This run uses the ASAP7 PDK with modified .lib files. The gates' delay, capacitance and power values were changed, so the results differ from those of the original ASAP7. The other PDK files (.lef, .gds, wire RC) are unchanged.

===== src/rtl/wb_arbiter2.sv =====
// wb_arbiter2: two-master Wishbone B4 classic arbiter in front of a single SRAM slave.
// Whole Wishbone cycles are granted (CYC-level lock). Masters alternate round-robin
// under contention. A watchdog ends a stalled strobe with an error response.
// Ports:
//   clk, rst           clock and synchronous active-high reset
//   m0_*/m1_*          master-side Wishbone ports (cyc/stb/we/adr/dat/sel in; dat/ack/err out)
//   s_*                slave-side Wishbone port (cyc/stb/we/adr/dat/sel out; dat/ack/err in)
//   grant_o            one-hot current owner {m1,m0}; 00 when idle
//   timeout_o          sticky flag: the watchdog has fired since reset
module wb_arbiter2 #(
  parameter int unsigned TIMEOUT = 1024,
  parameter int unsigned CNT_W   = $clog2(TIMEOUT + 1)
) (
  input  logic        clk,
  input  logic        rst,
  input  logic        m0_cyc_i,
  input  logic        m0_stb_i,
  input  logic        m0_we_i,
  input  logic [31:0] m0_adr_i,
  input  logic [31:0] m0_dat_i,
  input  logic [3:0]  m0_sel_i,
  output logic [31:0] m0_dat_o,
  output logic        m0_ack_o,
  output logic        m0_err_o,
  input  logic        m1_cyc_i,
  input  logic        m1_stb_i,
  input  logic        m1_we_i,
  input  logic [31:0] m1_adr_i,
  input  logic [31:0] m1_dat_i,
  input  logic [3:0]  m1_sel_i,
  output logic [31:0] m1_dat_o,
  output logic        m1_ack_o,
  output logic        m1_err_o,
  output logic        s_cyc_o,
  output logic        s_stb_o,
  output logic        s_we_o,
  output logic [31:0] s_adr_o,
  output logic [31:0] s_dat_o,
  output logic [3:0]  s_sel_o,
  input  logic [31:0] s_dat_i,
  input  logic        s_ack_i,
  input  logic        s_err_i,
  output logic [1:0]  grant_o,
  output logic        timeout_o
);

  typedef enum logic [1:0] {IDLE, GNT0, GNT1} state_t;

  state_t           r_state;
  state_t           w_next;
  logic             r_last;     // owner of the most recent grant (1 = m1)
  logic [CNT_W-1:0] r_cnt;
  logic             r_timeout;

  logic w_gnt0;
  logic w_gnt1;
  logic w_own_cyc;
  logic w_own_stb;
  logic w_resp;
  logic w_fire;

  assign w_gnt0 = (r_state == GNT0);
  assign w_gnt1 = (r_state == GNT1);

  // Next owner: hold while owner keeps cyc, hand off directly, round-robin on ties.
  always_comb begin
    w_next = r_state;
    case (r_state)
      IDLE: begin
        if (m0_cyc_i && m1_cyc_i) w_next = r_last ? GNT0 : GNT1;
        else if (m0_cyc_i)        w_next = GNT0;
        else if (m1_cyc_i)        w_next = GNT1;
      end
      GNT0: if (!m0_cyc_i) w_next = m1_cyc_i ? GNT1 : IDLE;
      GNT1: if (!m1_cyc_i) w_next = m0_cyc_i ? GNT0 : IDLE;
      default: w_next = IDLE;
    endcase
  end

  // Slave-side mux, selected purely by the registered owner.
  always_comb begin
    w_own_cyc = 1'b0;
    w_own_stb = 1'b0;
    s_we_o    = 1'b0;
    s_adr_o   = 32'h0;
    s_dat_o   = 32'h0;
    s_sel_o   = 4'h0;
    if (w_gnt0) begin
      w_own_cyc = m0_cyc_i;
      w_own_stb = m0_stb_i;
      s_we_o    = m0_we_i;
      s_adr_o   = m0_adr_i;
      s_dat_o   = m0_dat_i;
      s_sel_o   = m0_sel_i;
    end else if (w_gnt1) begin
      w_own_cyc = m1_cyc_i;
      w_own_stb = m1_stb_i;
      s_we_o    = m1_we_i;
      s_adr_o   = m1_adr_i;
      s_dat_o   = m1_dat_i;
      s_sel_o   = m1_sel_i;
    end
  end

  // Watchdog fires on the TIMEOUT-th consecutive unanswered strobe cycle.
  assign w_resp = s_ack_i | s_err_i;
  assign w_fire = w_own_cyc & w_own_stb & ~w_resp & (r_cnt == CNT_W'(TIMEOUT - 1));

  assign s_cyc_o = w_own_cyc;
  assign s_stb_o = w_own_stb & ~w_fire;  // strobe withdrawn in the error cycle

  assign m0_dat_o = s_dat_i;
  assign m1_dat_o = s_dat_i;
  assign m0_ack_o = s_ack_i & w_gnt0;
  assign m1_ack_o = s_ack_i & w_gnt1;
  assign m0_err_o = (s_err_i | w_fire) & w_gnt0;
  assign m1_err_o = (s_err_i | w_fire) & w_gnt1;

  assign grant_o   = {w_gnt1, w_gnt0};
  assign timeout_o = r_timeout;

  // State, round-robin history, watchdog counter and sticky timeout flag.
  always_ff @(posedge clk) begin
    if (rst) begin
      r_state   <= IDLE;
      r_last    <= 1'b1;
      r_cnt     <= '0;
      r_timeout <= 1'b0;
    end else begin
      r_state <= w_next;
      if (w_next == GNT0) r_last <= 1'b0;
      if (w_next == GNT1) r_last <= 1'b1;
      if (w_own_cyc && w_own_stb && !w_resp && !w_fire) r_cnt <= r_cnt + CNT_W'(1);
      else                                              r_cnt <= '0;
      if (w_fire) r_timeout <= 1'b1;
    end
  end

endmodule

===== config.mk =====
export PLATFORM = asap7
export DESIGN_NAME = wb_arbiter2
export DESIGN_NICKNAME = d
export VERILOG_FILES = /design/src/rtl/wb_arbiter2.sv
export SDC_FILE = /design/constraint.sdc
export NUM_CORES = 1
export LEC_CHECK = 0
export ABC_AREA = 1
export BUFFER_PORTS_ARGS = -buffer_cell BUFx4_ASAP7_75t_R
export CAP_MARGIN = 20
export CELL_PAD_IN_SITES_DETAIL_PLACEMENT = 1
export CELL_PAD_IN_SITES_GLOBAL_PLACEMENT = 1
export CORE_MARGIN = 1.5
export CORE_UTILIZATION = 22
export CORNER = TC
export DETAILED_ROUTE_END_ITERATION = 7
export PLACE_DENSITY_LB_ADDON = 0.1
export SLEW_MARGIN = 10
export SYNTH_ARGS = -nofsm -noshare
export SYNTH_HDL_FRONTEND = slang
export SYNTH_SLANG_ARGS = --single-unit
export TC_NLDM_LIB_FILES = /design/modified/asap7sc7p5t_AO_RVT_TT_nldm_211120.lib /design/modified/asap7sc7p5t_INVBUF_RVT_TT_nldm_220122.lib /design/modified/asap7sc7p5t_OA_RVT_TT_nldm_211120.lib /design/modified/asap7sc7p5t_SIMPLE_RVT_TT_nldm_211120.lib /design/modified/asap7sc7p5t_SEQ_RVT_TT_nldm_220123.lib

===== constraint.sdc =====
# times in ps, capacitances in fF
create_clock -name clk -period 925 [get_ports clk]
set_clock_uncertainty 10 [all_clocks]
set_input_delay 185 -clock clk [delete_from_list [all_inputs] [get_ports clk]]
set_output_delay 185 -clock clk [all_outputs]
set_load 1 [all_outputs]

===== asap7_excerpts/config.mk =====
# Excerpt of asap7/config.mk
# The design's config.mk overrides what is set with ?=.
export DONT_USE_CELLS          = *x1p*_ASAP7* *xp*_ASAP7*
export DONT_USE_CELLS          += SDF* ICG*
export MIN_ROUTING_LAYER       ?= M2
export MIN_CLK_ROUTING_LAYER   ?= M4
export MAX_ROUTING_LAYER       ?= M7

===== asap7_excerpts/tech.lef =====
# Excerpt of asap7/lef/asap7_tech_1x_201209.lef
LAYER M2
  TYPE ROUTING ;
  DIRECTION HORIZONTAL ;
  WIDTH 0.018 ;
  PITCH 0.045 0.036 ;
END M2
LAYER M3
  TYPE ROUTING ;
  DIRECTION VERTICAL ;
  PITCH 0.036 ;
  WIDTH 0.018 ;
END M3
LAYER M4
  TYPE ROUTING ;
  DIRECTION HORIZONTAL ;
  PITCH 0.048 ;
  WIDTH 0.024 ;
END M4
LAYER M5
  TYPE ROUTING ;
  DIRECTION VERTICAL ;
  PITCH 0.048 ;
  WIDTH 0.024 ;
END M5
LAYER M6
  TYPE ROUTING ;
  DIRECTION HORIZONTAL ;
  PITCH 0.064 ;
  WIDTH 0.032 ;
END M6
LAYER M7
  TYPE ROUTING ;
  DIRECTION VERTICAL ;
  PITCH 0.064 ;
  WIDTH 0.032 ;
  TYPE ROUTING ;
  DIRECTION VERTICAL ;
END M7
# Excerpt of asap7/lef/asap7sc7p5t_28_R_1x_220121a.lef
SITE asap7sc7p5t
  CLASS CORE ;
  SIZE 0.054 BY 0.270 ;
END asap7sc7p5t

===== asap7_excerpts/setRC.tcl =====
# Excerpt of asap7/setRC.tcl
# kohm/um and fF/um, for estimates until the routed wires are extracted.
set_layer_rc -layer M2 -resistance 4.62311E-02 -capacitance 1.84542E-01
set_layer_rc -layer M3 -resistance 3.63251E-02 -capacitance 1.53955E-01
set_layer_rc -layer M4 -resistance 2.03083E-02 -capacitance 1.89434E-01
set_layer_rc -layer M5 -resistance 1.93005E-02 -capacitance 1.71593E-01
set_layer_rc -layer M6 -resistance 1.18619E-02 -capacitance 1.76146E-01
set_layer_rc -layer M7 -resistance 1.25311E-02 -capacitance 1.47030E-01
set_wire_rc -signal -resistance 3.23151E-02 -capacitance 1.73323E-01
set_wire_rc -clock -resistance 5.13971E-02 -capacitance 1.44549E-01

===== asap7_excerpts/modified/cells.lib =====
/* Modified .lib (not the original ASAP7 values) */
/* Excerpt of the modified library that the flow read. Cells: for some kinds of gate, the type with
   the most total area after synthesis (run 1). It also covers part of the worst setup path after
   synthesis (run 1). Delay tables are given for some arcs of that path, cut to the rows and columns
   near its slews and loads. Further tables are examples, with their first few index points only.
   Units and nominal conditions, the same in each file, are given once. Other cells, attributes and
   tables are omitted. */
/* /design/modified/asap7sc7p5t_AO_RVT_TT_nldm_211120.lib (modified) */
library (asap7sc7p5t_AO_RVT_TT_nldm_211120) {
  delay_model : table_lookup;
  capacitive_load_unit (1,ff);
  leakage_power_unit : "1pW";
  time_unit : "1ps";
  voltage_unit : "1V";
  nom_voltage : 0.7;
  lu_table_template (delay_template_7x7_x1) {
    variable_1 : input_net_transition;
    variable_2 : total_output_net_capacitance;
  }
  power_lut_template (power_template_7x7_x1) {
    variable_1 : input_transition_time;
    variable_2 : total_output_net_capacitance;
  }
  cell (AO22x1_ASAP7_75t_R) {
    area : 0.13122;
    leakage_power () {
      value : 169.996;
    }
    pin (Y) {
      direction : output;
      function : "(A1 * A2) + (B1 * B2)";
      internal_power () {
        related_pin : "B2";
        when : "(!A1 * !A2 * B1)";
        rise_power (power_template_7x7_x1) {
          index_1 ("5, 10, 20");
          index_2 ("0.72, 1.44");
          values ( \
            "0.104786, 0.109081", \
            "0.101929, 0.105785", \
            "0.0971001, 0.0996383" \
          );
        }
      }
    }
    pin (A1) {
      direction : input;
      capacitance : 0.36582;
    }
    pin (A2) {
      direction : input;
      capacitance : 0.400404;
    }
    pin (B1) {
      direction : input;
      capacitance : 0.388993;
    }
    pin (B2) {
      direction : input;
      capacitance : 0.414973;
    }
  }
  cell (AOI21x1_ASAP7_75t_R) {
    area : 0.11664;
    pin (Y) {
      direction : output;
      function : "(!A1 * !B) + (!A2 * !B)";
      timing () {
        related_pin : "A1";
        timing_sense : negative_unate;
        timing_type : combinational;
        cell_rise (delay_template_7x7_x1) {
          index_1 ("40, 80");
          index_2 ("0.72, 1.44, 2.88, 5.76");
          values ( \
            "17.8944, 22.2164, 29.7726, 42.6333", \
            "22.6581, 28.2205, 37.5134, 52.9936" \
          );
        }
      }
    }
    pin (A1) {
      direction : input;
      capacitance : 1.09027;
    }
    pin (A2) {
      direction : input;
      capacitance : 0.944023;
    }
    pin (B) {
      direction : input;
      capacitance : 1.11168;
    }
  }
}
/* /design/modified/asap7sc7p5t_INVBUF_RVT_TT_nldm_220122.lib (modified) */
library (asap7sc7p5t_INVBUF_RVT_TT_nldm_211120) {
  lu_table_template (delay_template_7x7_x1) {
    variable_1 : input_net_transition;
    variable_2 : total_output_net_capacitance;
  }
  power_lut_template (power_template_7x7_x1) {
    variable_1 : input_transition_time;
    variable_2 : total_output_net_capacitance;
  }
  cell (BUFx2_ASAP7_75t_R) {
    area : 0.0729;
    leakage_power () {
      value : 195.089;
    }
    pin (Y) {
      direction : output;
      function : "A";
      timing () {
        related_pin : "A";
        timing_sense : positive_unate;
        timing_type : combinational;
        cell_rise (delay_template_7x7_x1) {
          index_1 ("5, 10");
          index_2 ("1.44, 2.88");
          values ( \
            "24.3375, 29.1025", \
            "26.8922, 31.5571" \
          );
        }
      }
      internal_power () {
        related_pin : "A";
        rise_power (power_template_7x7_x1) {
          index_1 ("5, 10");
          index_2 ("1.44, 2.88");
          values ( \
            "0.185959, 0.194851", \
            "0.182058, 0.190213" \
          );
        }
      }
    }
    pin (A) {
      direction : input;
      capacitance : 0.55565;
    }
  }
  cell (INVx1_ASAP7_75t_R) {
    area : 0.04374;
    leakage_power () {
      value : 81.3425;
    }
    pin (Y) {
      direction : output;
      function : "!A";
      timing () {
        related_pin : "A";
        timing_sense : negative_unate;
        timing_type : combinational;
        cell_rise (delay_template_7x7_x1) {
          index_1 ("5, 10");
          index_2 ("0.72, 1.44, 2.88, 5.76");
          values ( \
            "7.87415, 11.219, 17.7561, 30.7522", \
            "9.91727, 13.2421, 19.7367, 32.7613" \
          );
        }
      }
    }
    pin (A) {
      direction : input;
      capacitance : 0.458747;
    }
  }
}
/* /design/modified/asap7sc7p5t_OA_RVT_TT_nldm_211120.lib (modified) */
library (asap7sc7p5t_OA_RVT_TT_nldm_211120) {
  lu_table_template (delay_template_7x7_x1) {
    variable_1 : input_net_transition;
    variable_2 : total_output_net_capacitance;
  }
  cell (OAI21x1_ASAP7_75t_R) {
    area : 0.11664;
    leakage_power () {
      value : 282.972;
    }
    pin (Y) {
      direction : output;
      function : "(!A1 * !A2) + (!B)";
      timing () {
        related_pin : "A1";
        timing_sense : negative_unate;
        timing_type : combinational;
        cell_rise (delay_template_7x7_x1) {
          index_1 ("20, 40, 80, 160");
          index_2 ("2.88, 5.76, 11.52");
          values ( \
            "29.9052, 43.938, 71.9631", \
            "38.1679, 52.5451, 80.3178", \
            "50.3438, 68.5919, 97.568", \
            "66.904, 90.941, 129.074" \
          );
        }
      }
    }
    pin (A1) {
      direction : input;
      capacitance : 0.823176;
    }
    pin (A2) {
      direction : input;
      capacitance : 0.704848;
    }
    pin (B) {
      direction : input;
      capacitance : 0.925511;
    }
  }
}
/* /design/modified/asap7sc7p5t_SIMPLE_RVT_TT_nldm_211120.lib (modified) */
library (asap7sc7p5t_SIMPLE_RVT_TT_nldm_211120) {
  lu_table_template (delay_template_7x7_x1) {
    variable_1 : input_net_transition;
    variable_2 : total_output_net_capacitance;
  }
  cell (AND3x1_ASAP7_75t_R) {
    area : 0.08748;
    leakage_power () {
      value : 223.687;
    }
    pin (Y) {
      direction : output;
      function : "(A * B * C)";
      timing () {
        related_pin : "A";
        timing_sense : positive_unate;
        timing_type : combinational;
        cell_rise (delay_template_7x7_x1) {
          index_1 ("5, 10");
          index_2 ("0.72, 1.44");
          values ( \
            "23.6555, 27.7404", \
            "25.0549, 29.191" \
          );
        }
      }
    }
    pin (A) {
      direction : input;
      capacitance : 0.442316;
    }
    pin (B) {
      direction : input;
      capacitance : 0.414761;
    }
    pin (C) {
      direction : input;
      capacitance : 0.414217;
    }
  }
  cell (NAND2x2_ASAP7_75t_R) {
    area : 0.1458;
    leakage_power () {
      value : 377.715;
    }
    pin (Y) {
      direction : output;
      function : "(!A) + (!B)";
      timing () {
        related_pin : "A";
        timing_sense : negative_unate;
        timing_type : combinational;
        cell_rise (delay_template_7x7_x1) {
          index_1 ("5, 10");
          index_2 ("1.44, 2.88");
          values ( \
            "15.462, 20.0161", \
            "18.0023, 22.4943" \
          );
        }
      }
    }
    pin (A) {
      direction : input;
      capacitance : 1.92205;
    }
    pin (B) {
      direction : input;
      capacitance : 2.03952;
    }
  }
  cell (NOR2x1_ASAP7_75t_R) {
    area : 0.08748;
    leakage_power () {
      value : 177.256;
    }
    pin (Y) {
      direction : output;
      function : "(!A * !B)";
      timing () {
        related_pin : "B";
        timing_sense : negative_unate;
        timing_type : combinational;
        cell_fall (delay_template_7x7_x1) {
          index_1 ("20, 40, 80");
          index_2 ("0.72, 1.44, 2.88, 5.76, 11.52");
          values ( \
            "13.084, 16.6142, 22.251, 32.8149, 53.7812", \
            "17.1117, 21.9233, 29.3488, 40.7611, 61.6766", \
            "22.611, 29.0758, 39.3169, 54.5469, 78.0827" \
          );
        }
      }
    }
    pin (A) {
      direction : input;
      capacitance : 0.991346;
    }
    pin (B) {
      direction : input;
      capacitance : 1.00701;
    }
  }
  cell (NOR3x1_ASAP7_75t_R) {
    area : 0.16038;
    pin (Y) {
      direction : output;
      function : "(!A * !B * !C)";
      timing () {
        related_pin : "B";
        timing_sense : negative_unate;
        timing_type : combinational;
        cell_fall (delay_template_7x7_x1) {
          index_1 ("10, 20, 40");
          index_2 ("1.44, 2.88");
          values ( \
            "16.3986, 21.8906", \
            "20.2233, 25.677", \
            "26.746, 33.483" \
          );
        }
      }
    }
    pin (A) {
      direction : input;
      capacitance : 1.30268;
    }
    pin (B) {
      direction : input;
      capacitance : 1.26543;
    }
    pin (C) {
      direction : input;
      capacitance : 1.22285;
    }
  }
  cell (OR3x1_ASAP7_75t_R) {
    area : 0.08748;
    leakage_power () {
      value : 184.731;
    }
    pin (Y) {
      direction : output;
      function : "(A) + (B) + (C)";
      timing () {
        related_pin : "A";
        timing_sense : positive_unate;
        timing_type : combinational;
        cell_rise (delay_template_7x7_x1) {
          index_1 ("5, 10");
          index_2 ("0.72, 1.44");
          values ( \
            "13.5708, 16.6923", \
            "15.28, 18.3956" \
          );
        }
      }
    }
    pin (A) {
      direction : input;
      capacitance : 0.597424;
    }
    pin (B) {
      direction : input;
      capacitance : 0.558593;
    }
    pin (C) {
      direction : input;
      capacitance : 0.558881;
    }
  }
  cell (XOR2x2_ASAP7_75t_R) {
    area : 0.16038;
    leakage_power () {
      value : 256.046;
    }
    pin (Y) {
      direction : output;
      function : "(A * !B) + (!A * B)";
      timing () {
        related_pin : "A";
        timing_sense : positive_unate;
        timing_type : combinational;
        when : "!B";
        cell_rise (delay_template_7x7_x1) {
          index_1 ("5, 10");
          index_2 ("1.44, 2.88");
          values ( \
            "23.7412, 27.7677", \
            "24.9845, 29.0082" \
          );
        }
      }
    }
    pin (A) {
      direction : input;
      capacitance : 0.893212;
    }
    pin (B) {
      direction : input;
      capacitance : 0.94287;
    }
  }
}
/* /design/modified/asap7sc7p5t_SEQ_RVT_TT_nldm_220123.lib (modified) */
library (asap7sc7p5t_SEQ_RVT_TT_nldm_220123) {
  lu_table_template (delay_template_7x7) {
    variable_1 : input_net_transition;
    variable_2 : total_output_net_capacitance;
  }
  power_lut_template (passive_power_template_7x1) {
    variable_1 : input_transition_time;
  }
  cell (DFFHQNx1_ASAP7_75t_R) {
    area : 0.2916;
    leakage_power () {
      value : 381.363;
    }
    pin (QN) {
      direction : output;
      function : "IQN";
      timing () {
        related_pin : "CLK";
        timing_sense : non_unate;
        timing_type : rising_edge;
        cell_rise (delay_template_7x7) {
          index_1 ("5, 10");
          index_2 ("0.72, 1.44, 2.88");
          values ( \
            "62.8267, 69.3564, 79.9912", \
            "65.1391, 71.6762, 82.3133" \
          );
        }
      }
    }
    pin (CLK) {
      direction : input;
      capacitance : 0.365547;
      internal_power () {
        when : "(!D * !QN)";
        fall_power (passive_power_template_7x1) {
          index_1 ("5, 10, 20");
          values ( \
            "0.401686, 0.399284, 0.395154" \
          );
        }
      }
    }
    pin (D) {
      direction : input;
      capacitance : 0.430293;
    }
    ff (IQN,IQNN) {
      clocked_on : "CLK";
      next_state : "!D";
    }
  }
}

# results with the modified .lib
# Yosys cells after proc, flatten, opt, wreduce, memory -nomap -nowiden
# Index checks and enable logic that the tools add are counted.
# W data, S select, Z words.
# word_totals
word_cells	53
inputBits	178
register_bits	15
# classes
bitwise_logic	13
n_eq_ne	5
n_mux	21
n_reduce_logical	9
addsub	1
# ops
operator	n
$mux W32	4
$mux W2	7
$add A11 B1 Y11 const B	1
$eq A11 B10 Y1 const B	1
$and A1 B1 Y1	8
$mux W4	2
$mux W1	7
$pmux W2 S3	1
$eq A2 B1 Y1 const B	2
$eq A2 B2 Y1 const B	2
$logic_and A1 B1 Y1	4
$reduce_or A2 Y1	2
$not A1 Y1	3
$logic_not A1 Y1	2
$logic_not A2 Y1	1
$or A1 B1 Y1	2

# Longest topological paths before layout
# Gate-level depths: netlist (run 1).
# logic_depth
ltp_word	10
mapped_depth	6
ltp_nobuf	6

# Worst setup path before layout (run 1)
# OpenSTA, ideal clock, no wires.
# synth_path
path_kind	input port to output port
start	input port m0_cyc_i
end	output port m0_err_o
t_required_ps	730.0
t_arrival_ps	348.4
setup_slack_ps	381.6
stages	6
cell_sequence	INVx1 -> NOR3x1 -> OAI21x1 -> NOR2x1 -> AOI21x1 -> NOR2x1
# synth_between
elab_chain_cells	6
# synth_rtl
element	line_no	text
from (decl)	16	input logic m0_cyc_i,
$mux W1	88	if (w_gnt0) begin
$and A1 B1 Y1 (3 in series)	107	assign w_fire = w_own_cyc & w_own_stb & ~w_resp & (r_cnt == CNT_W'(TIMEOUT - 1));
$or A1 B1 Y1	116	assign m0_err_o = (s_err_i | w_fire) & w_gnt0;
$and A1 B1 Y1	116	
to (decl)	24	output logic m0_err_o,
# Every way passes these cells.

# Worst setup path after layout (run 1)
# layout_path
start	register r_state[0]
end	output port m1_err_o
# layout_between
elab_chain_cells	8
elab_cells_between_ends	11
classes_between	2 x eq/ne; 4 x mux; 5 x bitwise
# layout_rtl
element	line_no	text
from (decl)	49	state_t r_state;
from (signal assigned)	130	r_state <= w_next;
$eq A2 B2 Y1	63	assign w_gnt1 = (r_state == GNT1);
$mux W1	95	end else if (w_gnt1) begin
$mux W1	88	
$and A1 B1 Y1 (3 in series)	107	
$or A1 B1 Y1	117	assign m1_err_o = (s_err_i | w_fire) & w_gnt1;
$and A1 B1 Y1 *	117	
to (decl)	33	output logic m1_err_o,
# Mark *: on every way between the ends. The rest lies on a longest branch, timed or not.

# Use of the excerpt's cells after synthesis (run 1)
# synth_cells_by_type
lib_cell	n	area_um2
AO22x1	69	9.054
BUFx2	90	6.561
DFFHQNx1	15	4.374
AND3x1	15	1.312
NOR2x1	14	1.225
XOR2x2	5	0.802
AOI21x1	5	0.583
INVx1	12	0.525
NOR3x1	2	0.321
NAND2x2	2	0.292
OAI21x1	2	0.233
OR3x1	2	0.175
types not in the excerpt (12)	20	2.464
total	253	27.921

# Slew, load and delay along the worst setup path after synthesis (run 1)
# OpenSTA, ideal clock, no wires.
# synth_launch
path_kind	input port to output port
port_arrival_ps	185.0
# synth_path_arcs
lib_cell	pins	edges	input_transition_ps	output_load_fF	arc_delay_ps	out_arrival_ps
INVx1	A->Y	fall->rise	0.0	2.63	14.6	199.6
NOR3x1	B->Y	rise->fall	28.5	2.36	26.8	226.5
OAI21x1	A1->Y	fall->rise	46.5	3.64	44.1	270.6
NOR2x1	B->Y	rise->fall	57.2	3.27	35.4	306.0
AOI21x1	A1->Y	fall->rise	41.6	2.01	25.5	331.5
NOR2x1	B->Y	rise->fall	30.8	1.00	16.9	348.4
# synth_path_end
t_arrival_ps	348.4
t_required_ps	730.0
setup_slack_ps	381.6

# results with the modified .lib
==> impl_metrics.json, run 1 <==
{
  "min_from": "r_cnt[10]",
  "drcViolationCount": 0,
  "io_buffer_count": 223,
  "use_m4_pct": 7.113,
  "period_share_pct": 77.70,
  "dr.first_iter.drc_count": 64,
  "vias": 2980,
  "crit_top_cell": "NOR2x1",
  "yosys.area.top_type": "AO22x1",
  "startpoint_type": "flop",
  "r2r-start": "r_state[0]",
  "synthTopCellsByArea": "AO22x1, BUFx2, DFFHQNx1",
  "drv_slew": 0,
  "syn_inst": 253,
  "grt_pass1_vias": 2683,
  "core_sq_um": 124.3,
  "dieArea_sq_um": 203.5,
  "critPathBufInv": 1,
  "seq_area_frac_synth_pct": 15.67,
  "rsz0062_at_grt": "false",
  "numClockSinks": 15,
  "critPathMaxFanout": 72,
  "max-slew-margin-rel_pct": 32.46,
  "critPathSlowestCell": "DFFHQNx1",
  "finalSetupViolations": 0,
  "fin_nets": 569,
  "tightest_slew_ps": 216.1,
  "syn_area_per_cell_sq_um": 0.1104,
  "start_util_pct": 22.46,
  "path_delay_family": "simple AND/OR/NAND/NOR gates",
  "layout.cells.non_filler": 472,
  "layout_min_cycle_time_ps": 718.7,
  "status": "complete, no violations",
  "ir_worst_vdd_v": 0.0005156,
  "final_hold_viol_count": 0,
  "postCtsHoldBufs": 0,
  "end_kind": "primary output",
  "r2r-end": "r_cnt[8]",
  "min_path_type": "reg2reg",
  "synth_warnings": 1,
  "synth_nets": 431,
  "r2r_cells": 5,
  "worstPathCellList": "NOR2x2 > AOI22x1 > NOR2x1 > AOI21x1 > NOR2x1 > BUFx4",
  "m2_length_um": 495,
  "busiest_layer": "M2",
  "ctsRootBufferMaster": "BUFx4",
  "dp_cells": 468,
  "cts_buffer_depth": 2,
  "wl_per_cell_um": 2.903,
  "syn2layout_area_growth_pct": 67.83,
  "fmax_ghz": 1.391,
  "leakage_nw": 71.84,
  "num_antenna_cells": 0,
  "ys_types": 24,
  "wl_m4_um": 248,
  "drtPass1Iterations": 2,
  "htree_levels": 1,
  "grtUsagem3_pct": 11.89,
  "cpPeakStageDelay_ps": 110,
  "ios": 320,
  "cts_tree": "done",
  "hold_end": "r_cnt[10]",
  "pwr_density_cell_mw_per_mm2": 1651,
  "wl_m3_um": 490,
  "routed_via_density": 6.314,
  "fp.dieH_um": 14.27,
  "place.gp.congestion": 0.5484,
  "critPathArrivalTime_ps": 524,
  "use_m2_pct": 15.55,
  "reg2reg_slack_ps": 487,
  "ys_ff_latch": 15,
  "numCtsBuffers": 3,
  "clk_latency_ps": 71,
  "synth.top_cell.area_share_pct": 32.43,
  "holdPathStages": 1,
  "critical_path_class": "reg2out",
  "maxCapViolations": 0,
  "grt_first_pass_wirelength_um": 1925,
  "cp.required_ps": 730,
  "clk_pin_slew_ps": 24,
  "syn_area_sq_um": 27.92,
  "wl_um": 1370,
  "postCtsResizedCells": 0,
  "overflow": 0,
  "fin_util_pct": 37.69,
  "grt_usage_pct": 7.705,
  "rows": 41,
  "die_w_um": 14.27,
  "postCtsSetupBuffers": 0,
  "setup_tns_ps": 0,
  "drive_above_1_share_pct": 63.33,
  "hpwl_um": 1194,
  "grt_max_degree": 74,
  "final_antenna_net_count": 0
}
## synth_stat cells (all sizes together)
library cell	instances
BUF	90
AO22	69
NOR2	17
AND3	15
DFFHQN	15
INV	14
AOI21	5
XOR2	5
AND2	3
NAND2	3
NOR3	3
AO21	2
OA21	2
OAI21	2
OR3	2
XNOR2	2
AND4	1
AOI211	1
AOI22	1
OA211	1
## area by class of cell
cell class / count / area [sq um]
timing repair buffer: 223 / 22.76
clock inverter: 1 / 0.04374
inverter: 14 / 0.6707
sequential: 15 / 4.374
fill: 786 / 77.48
multi-input combinational: 134 / 16.32
tap: 82 / 2.391
clock buffer: 3 / 0.3062
## how the worst max path moves through the flow
stage / start / endpoint / slack [ps] / cells after the start
after global routing: r_state[0] / m1_err_o / 171 / 6
final: r_state[0] / m1_err_o / 206 / 6
after CTS: r_state[0] / m1_err_o / 207 / 6
after floorplan: m0_cyc_i / m0_err_o / 382 / 6
after detailed placement: m0_cyc_i / m1_err_o / 279 / 8
after global placement: m0_cyc_i / m1_err_o / 281 / 8
## flip-flops by register name, indices dropped and copies added (netlist names)
signal / flops
r_cnt: 11
r_state: 2
r_last: 1
timeout_o: 1
## per-layer routing
layer | up-vias | share of wire (%)
M2 | 1403 | 36
M7 | - | 0
M5 | 40 | 9.3
M3 | 262 | 36
M4 | 171 | 18
M6 | 0 | 0.51
M1 | 1104 | -
## per-stage QoR
| step | instance area (sq um) | hold slack, ps | total power [mW] | setup slack [ps] |
|---|---|---|---|---|
| 3_5_place_dp | 46.51 | 59.91 | 0.06716 | 278.6 |
| 5_1_grt | 46.86 | 63.28 | 0.08083 | 171.3 |
| 6_report | 46.86 | 60.21 | 0.07736 | 206.3 |
| 2_1_floorplan | 27.92 | 57.20 | 0.03689 | 381.6 |
| 3_3_place_gp | 46.51 | 59.52 | 0.06740 | 281.0 |
| 4_1_cts | 46.86 | 60.38 | 0.07846 | 206.9 |
## where the power goes
group	total, mW	internal [mW]	switching [mW]
Clock	0.0116	0.00635	0.00520
Combinational	0.0514	0.0359	0.0155
Sequential	0.0144	0.0137	0.000646
Total	0.0774	0.0560	0.0213
## logic make-up (layout without fill, tap and decap cells)
logic type / after synthesis / count (layout) / synth area share [%]
AOI/OAI and AO/OA: 83 / 83 / 38.28
buffers and inverters: 104 / 241 / 25.90
xor gates and xnor gates: 7 / 7 / 4.021
and+or+nand+nor: 44 / 44 / 16.14
DFF: 15 / 15 / 15.67
## cells in the final DEF (no fill, tap or decap), drive strengths merged, types with 5 or more instances in the layout
| master | synthesis | final |
|---|---|---|
| INV | 14 | 15 |
| AO22 | 69 | 69 |
| DFFHQN | 15 | 15 |
| NOR2 | 17 | 17 |
| AOI21 | 5 | 5 |
| BUF | 90 | 226 |
| AND3 | 15 | 15 |
| XOR2 | 5 | 5 |
No activity file was read; power rests on OpenSTA's default activity.
==> inputs of run 2 (changes only) <==
CORE_UTILIZATION = 20   (was 22)
clock period = 750 ps   (was 925 ps; I/O delays follow)
# results with the modified .lib
==> run 2 against run 1 <==
Design area rose by 0.62%. First-iteration DRC count is 30% higher. Combinational power up 23%. Via count rose by 0.81%. Sequential cell count is the same. Sequential power up 24%. Worst setup slack got worse by 90 ps. Core utilization down 3.2 points. Count of clock-buffer cells in the layout unchanged. Die area is 7.9% higher. Global-route usage fell by 0.65 points. Critical path depth is the same. Critical path type unchanged.
==> impl_metrics.json, run 2 (same netlist as run 1, synthesis figures left out) <==
{
  "leakage_nw": 72.28,
  "largest_register": "r_cnt",
  "dp_cells": 474,
  "setup_tns_ps": 0,
  "wl_m3_um": 501,
  "grt_max_degree": 43,
  "ctsRootBufferMaster": "BUFx4",
  "grt_first_pass_wirelength_um": 1857,
  "rows": 43,
  "cts_tree": "done",
  "layout_min_cycle_time_ps": 633.6,
  "dieArea_sq_um": 219.5,
  "setup_ws_ps": 116.4,
  "cp.required_ps": 590,
  "ios": 320,
  "tightest_slew_ps": 145.0,
  "r2r-start": "r_state[0]",
  "final_hold_viol_count": 0,
  "finalSetupViolations": 0,
  "vias": 3004,
  "status": "complete, no violations",
  "dr.first_iter.drc_count": 83,
  "min_path_type": "reg2reg",
  "clk_pin_slew_ps": 24,
  "wl_m4_um": 279,
  "routed_via_density": 6.285,
  "crit_top_cell": "NOR2x1",
  "syn2layout_area_growth_pct": 68.88,
  "die_w_um": 14.82,
  "r2r_cells": 5,
  "drcViolationCount": 0,
  "io_buffer_count": 223,
  "fin_nets": 571,
  "drive_above_1_share_pct": 63.52,
  "numCtsBuffers": 3,
  "wl_um": 1392,
  "worstPathCellList": "NOR2x2 > AOI22x1 > NOR2x1 > AOI21x1 > NOR2x1 > BUFx4",
  "final_antenna_net_count": 0,
  "m2_length_um": 479,
  "htree_levels": 1,
  "ir_worst_vdd_v": 0.0005819,
  "clk_latency_ps": 71,
  "drv_slew": 0,
  "num_antenna_cells": 0,
  "postCtsSetupBuffers": 0,
  "core_sq_um": 136.7,
  "cpPeakStageDelay_ps": 110,
  "critPathArrivalTime_ps": 474,
  "final_cell_mix": "BUFx4, AO22x1, AND3x1, DFFHQNx1, NOR2x1",
  "postCtsResizedCells": 0,
  "mostFrequentLayoutCell": "BUFx4",
  "critPathMaxFanout": 42,
  "cts_buffer_depth": 2,
  "top_layer": "M6",
  "reg2reg_slack_ps": 358,
  "place.gp.congestion": 0.5847,
  "grt_usage_pct": 7.053,
  "overflow": 0,
  "grt_pass1_vias": 2815,
  "largest_reg_flops": 11,
  "dpl_worst_slack_ps": 183.3,
  "start_util_pct": 20.43,
  "max-slew-margin-rel_pct": 54.67,
  "layout.cells.non_filler": 478,
  "rsz0062_at_grt": "false",
  "crit_start": "r_state[0]",
  "pwr_density_cell_mw_per_mm2": 2022,
  "fmax_ghz": 1.578,
  "reg.largest.list": "r_cnt (11), r_state (2)",
  "maxCapViolations": 0,
  "r2r-end": "r_cnt[8]",
  "critPathSlowestCell": "DFFHQNx1",
  "end_kind": "primary output",
  "startpoint_type": "flop",
  "numClockSinks": 15,
  "drtPass1Iterations": 4,
  "period_share_pct": 84.48,
  "fp.dieH_um": 14.82,
  "hpwl_um": 1211,
  "postCtsHoldBufs": 0,
  "endpoint": "m1_err_o",
  "critical_path_class": "reg2out",
  "wl_per_cell_um": 2.912
}
==> run 2: cell count changes in the layout (fill, tap and decap cells not counted), sizes merged <==
cell | previous run | this run
BUF | 226 | 228
==> run 2: how the worst min path moves through the flow <==
stage,cells past startpoint,startpoint,slack [ps],to
2_1_floorplan,1,r_cnt[10],57,r_cnt[10]
3_3_place_gp,1,r_cnt[10],60,r_cnt[10]
3_5_place_dp,1,r_cnt[10],61,r_cnt[10]
4_1_cts,1,r_cnt[10],61,r_cnt[10]
5_1_grt,1,r_cnt[10],64,r_cnt[10]
6_report,1,r_cnt[10],61,r_cnt[10]
==> run 2: per-layer routing <==
layer	GRT usage, %	vias up
M1	-	1108
M5	2.906	44
M4	5.671	167
M7	0	-
M3	11.64	283
M6	0.5249	0
M2	14.55	1402
==> run 2: layout make-up <==
| type | count | area [sq um] |
|---|---|---|
| Fill cell | 821 | 89.52 |
| Timing Repair Buffer | 225 | 22.93 |
| Tap cell | 86 | 2.508 |
| Clock buffer | 3 | 0.3062 |
| Multi-Input combinational cell | 134 | 16.32 |
| Clock inverter | 1 | 0.04374 |
| Inverter | 14 | 0.6707 |
| Sequential cell | 15 | 4.374 |
==> run 2: worst max-delay path: cells and delay by family (launching register included) <==
| family | cells | cell delay (ps) |
|---|---|---|
| buf+inv | 1 | 44 |
| simple gates | 3 | 139 |
| compound gates | 2 | 95 |
| flops | 1 | 110 |
==> run 2: report_power, final <==
part,switching (mW),internal [mW]
Sequential,0.000802,0.0169
Clock,0.00637,0.00783
Combinational,0.0191,0.0442
==> run 2: metrics by stage <==
step	cell area, sq um	hold WS, ps	utilization (%)	power [mW]
2_1_floorplan	27.92	57.20	-	0.04549
3_3_place_gp	46.80	59.70	34.24	0.08305
3_5_place_dp	46.80	60.98	34.24	0.08289
4_1_cts	47.15	61.50	34.50	0.09691
5_1_grt	47.15	64.11	34.50	0.09963
6_report	47.15	61.05	34.50	0.09534
==> inputs of run 3 (changes only) <==
CORE_UTILIZATION = 18   (was 20)
clock period = 520 ps   (was 750 ps; I/O delays follow)
# results with the modified .lib
==> run 3 against run 2 <==
First-iteration DRC count down 61%. Critical path type unchanged. Core utilization fell by 2.7 points. Critical endpoint unchanged. Largest cell class unchanged. Sequential share of layout area is 0.14 points lower. Clock power increased by 44%. Count of clock-buffer cells in the layout unchanged. Sequential power is 44% higher.
==> impl_metrics.json, run 3 (same netlist as run 1, synthesis figures left out) <==
{
  "status": "complete, no violations",
  "startpoint_type": "flop",
  "largest_reg_flops": 11,
  "wl_m3_um": 535,
  "start_util_pct": 18.50,
  "wl_per_cell_um": 2.949,
  "overflow": 0,
  "vias": 2972,
  "dr.first_iter.drc_count": 32,
  "reg2reg_slack_ps": 164,
  "syn2layout_area_growth_pct": 71.96,
  "tightest_slew_ps": 100.5,
  "critPathArrivalTime_ps": 392,
  "htree_levels": 1,
  "mostFrequentLayoutCell": "BUFx4",
  "fp.dieH_um": 15.45,
  "worstPathCellList": "INVx3 > NOR2x2 > BUFx3 > INVx1 > NOR2x1 > BUFx4",
  "end_kind": "primary output",
  "cp.required_ps": 406,
  "fmax_ghz": 1.977,
  "min_path_type": "in2reg",
  "rows": 45,
  "ir_worst_vdd_v": 0.0005900,
  "max-slew-margin-rel_pct": 68.58,
  "critical_path_class": "reg2out",
  "fin_nets": 578,
  "place_area_sq_um": 47.06,
  "period_share_pct": 97.28,
  "postCtsHoldBufs": 0,
  "cts_tree": "done",
  "cpPeakStageDelay_ps": 108,
  "num_antenna_cells": 0,
  "die_w_um": 15.45,
  "r2r_cells": 7,
  "m2_length_um": 456,
  "place.gp.congestion": 0.5837,
  "final_antenna_net_count": 0,
  "routed_via_density": 6.078,
  "wl_m4_um": 276,
  "rsz0062_at_grt": "false",
  "numClockSinks": 15,
  "grt_first_pass_wirelength_um": 2008,
  "grt_usage_pct": 6.969,
  "ios": 320,
  "grt_max_degree": 48,
  "pwr_density_cell_mw_per_mm2": 2921,
  "reg.largest.list": "r_cnt (11), r_state (2)",
  "final_cell_mix": "BUFx4, AO22x1, AND3x1, NOR2x1, DFFHQNx1",
  "leakage_nw": 74.32,
  "cts_buffer_depth": 2,
  "setup_tns_ps": 0,
  "io_buffer_count": 223,
  "drive_above_1_share_pct": 64.16,
  "fin_util_pct": 31.82,
  "fin_area_sq_um": 48.01,
  "hpwl_um": 1249,
  "dieArea_sq_um": 238.8,
  "drcViolationCount": 0,
  "drtPass1Iterations": 3,
  "numCtsBuffers": 3,
  "maxCapViolations": 0,
  "core_sq_um": 150.9,
  "min_from": "rst",
  "r2r-end": "r_state[0]",
  "holdPathStages": 2,
  "finalSetupViolations": 0,
  "critPathSlowestCell": "DFFHQNx2",
  "clk_pin_slew_ps": 24,
  "r2r-start": "r_state[1]",
  "clk_latency_ps": 71,
  "largest_register": "r_cnt",
  "critPathMaxFanout": 35,
  "hold_end": "timeout_o",
  "drv_slew": 0,
  "ctsRootBufferMaster": "BUFx4",
  "grt_pass1_vias": 2801,
  "final_hold_viol_count": 0,
  "layout_min_cycle_time_ps": 505.9,
  "wl_um": 1442
}
run 3: metal layers:
| metal | vias to the layer above | global-route usage, % | share of wire, % |
|---|---|---|---|
| M3 | 275 | 11.64 | 37 |
| M2 | 1371 | 12.11 | 32 |
| M1 | 1123 | - | - |
| M4 | 148 | 6.511 | 19 |
| M6 | 0 | 0.6289 | 0.69 |
| M7 | - | 0 | 0 |
| M5 | 55 | 4.186 | 11 |
run 3: repair_timing:
| action | CTS | global route |
|---|---|---|
| resized for setup | 1 | 0 |
| endpoints found under the hold margin | 0 | 0 |
| setup endpoints to repair | 7 | 17 |
| pin swaps | 2 | 2 |
| gates cloned | 1 | 0 |
| setup buffers | 1 | 4 |
run 3: how the worst max path moves through the flow:
stage,startpoint,end,cells after the start
floorplan,r_state[0],m0_err_o,6
global placement,m0_cyc_i,m1_err_o,8
detailed placement,m0_cyc_i,m1_err_o,8
CTS,r_state[0],m1_err_o,6
global route,r_state[0],m1_err_o,6
finish,r_state[0],m1_err_o,6
run 3: cell type report:
class | count | area [sq um]
tap | 90 | 2.624
clock inverter | 1 | 0.04374
multi-input combinational | 135 | 16.40
sequential | 15 | 4.389
inverter | 14 | 0.6707
fill | 902 | 102.9
timing repair buffer | 231 | 23.58
clock buffer | 3 | 0.3062
run 3: worst max-delay path: cells and delay by family (launching register included):
family | cells | cell delay, ps
flops | 1 | 108
buf+inv | 4 | 164
simple gates | 2 | 40
run 3: through the flow:
stage | power, mW | setup slack (ps) | instances | hold WS (ps)
2_1_floorplan | 0.06559 | 138.6 | 253 | 57.20
3_3_place_gp | 0.1208 | 46.92 | 479 | 60.16
6_report | 0.1403 | 14.13 | 489 | 53.06
5_1_grt | 0.1463 | 0.3139 | 489 | 52.25
3_5_place_dp | 0.1200 | 45.89 | 479 | 60.69
4_1_cts | 0.1414 | 2.635 | 485 | 51.57
run 3: power by group:
group / switching [mW] / internal [mW]
Combinational: 0.0288 / 0.0654
Clock: 0.00919 / 0.0113
Sequential: 0.00108 / 0.0245
Total: 0.0390 / 0.101
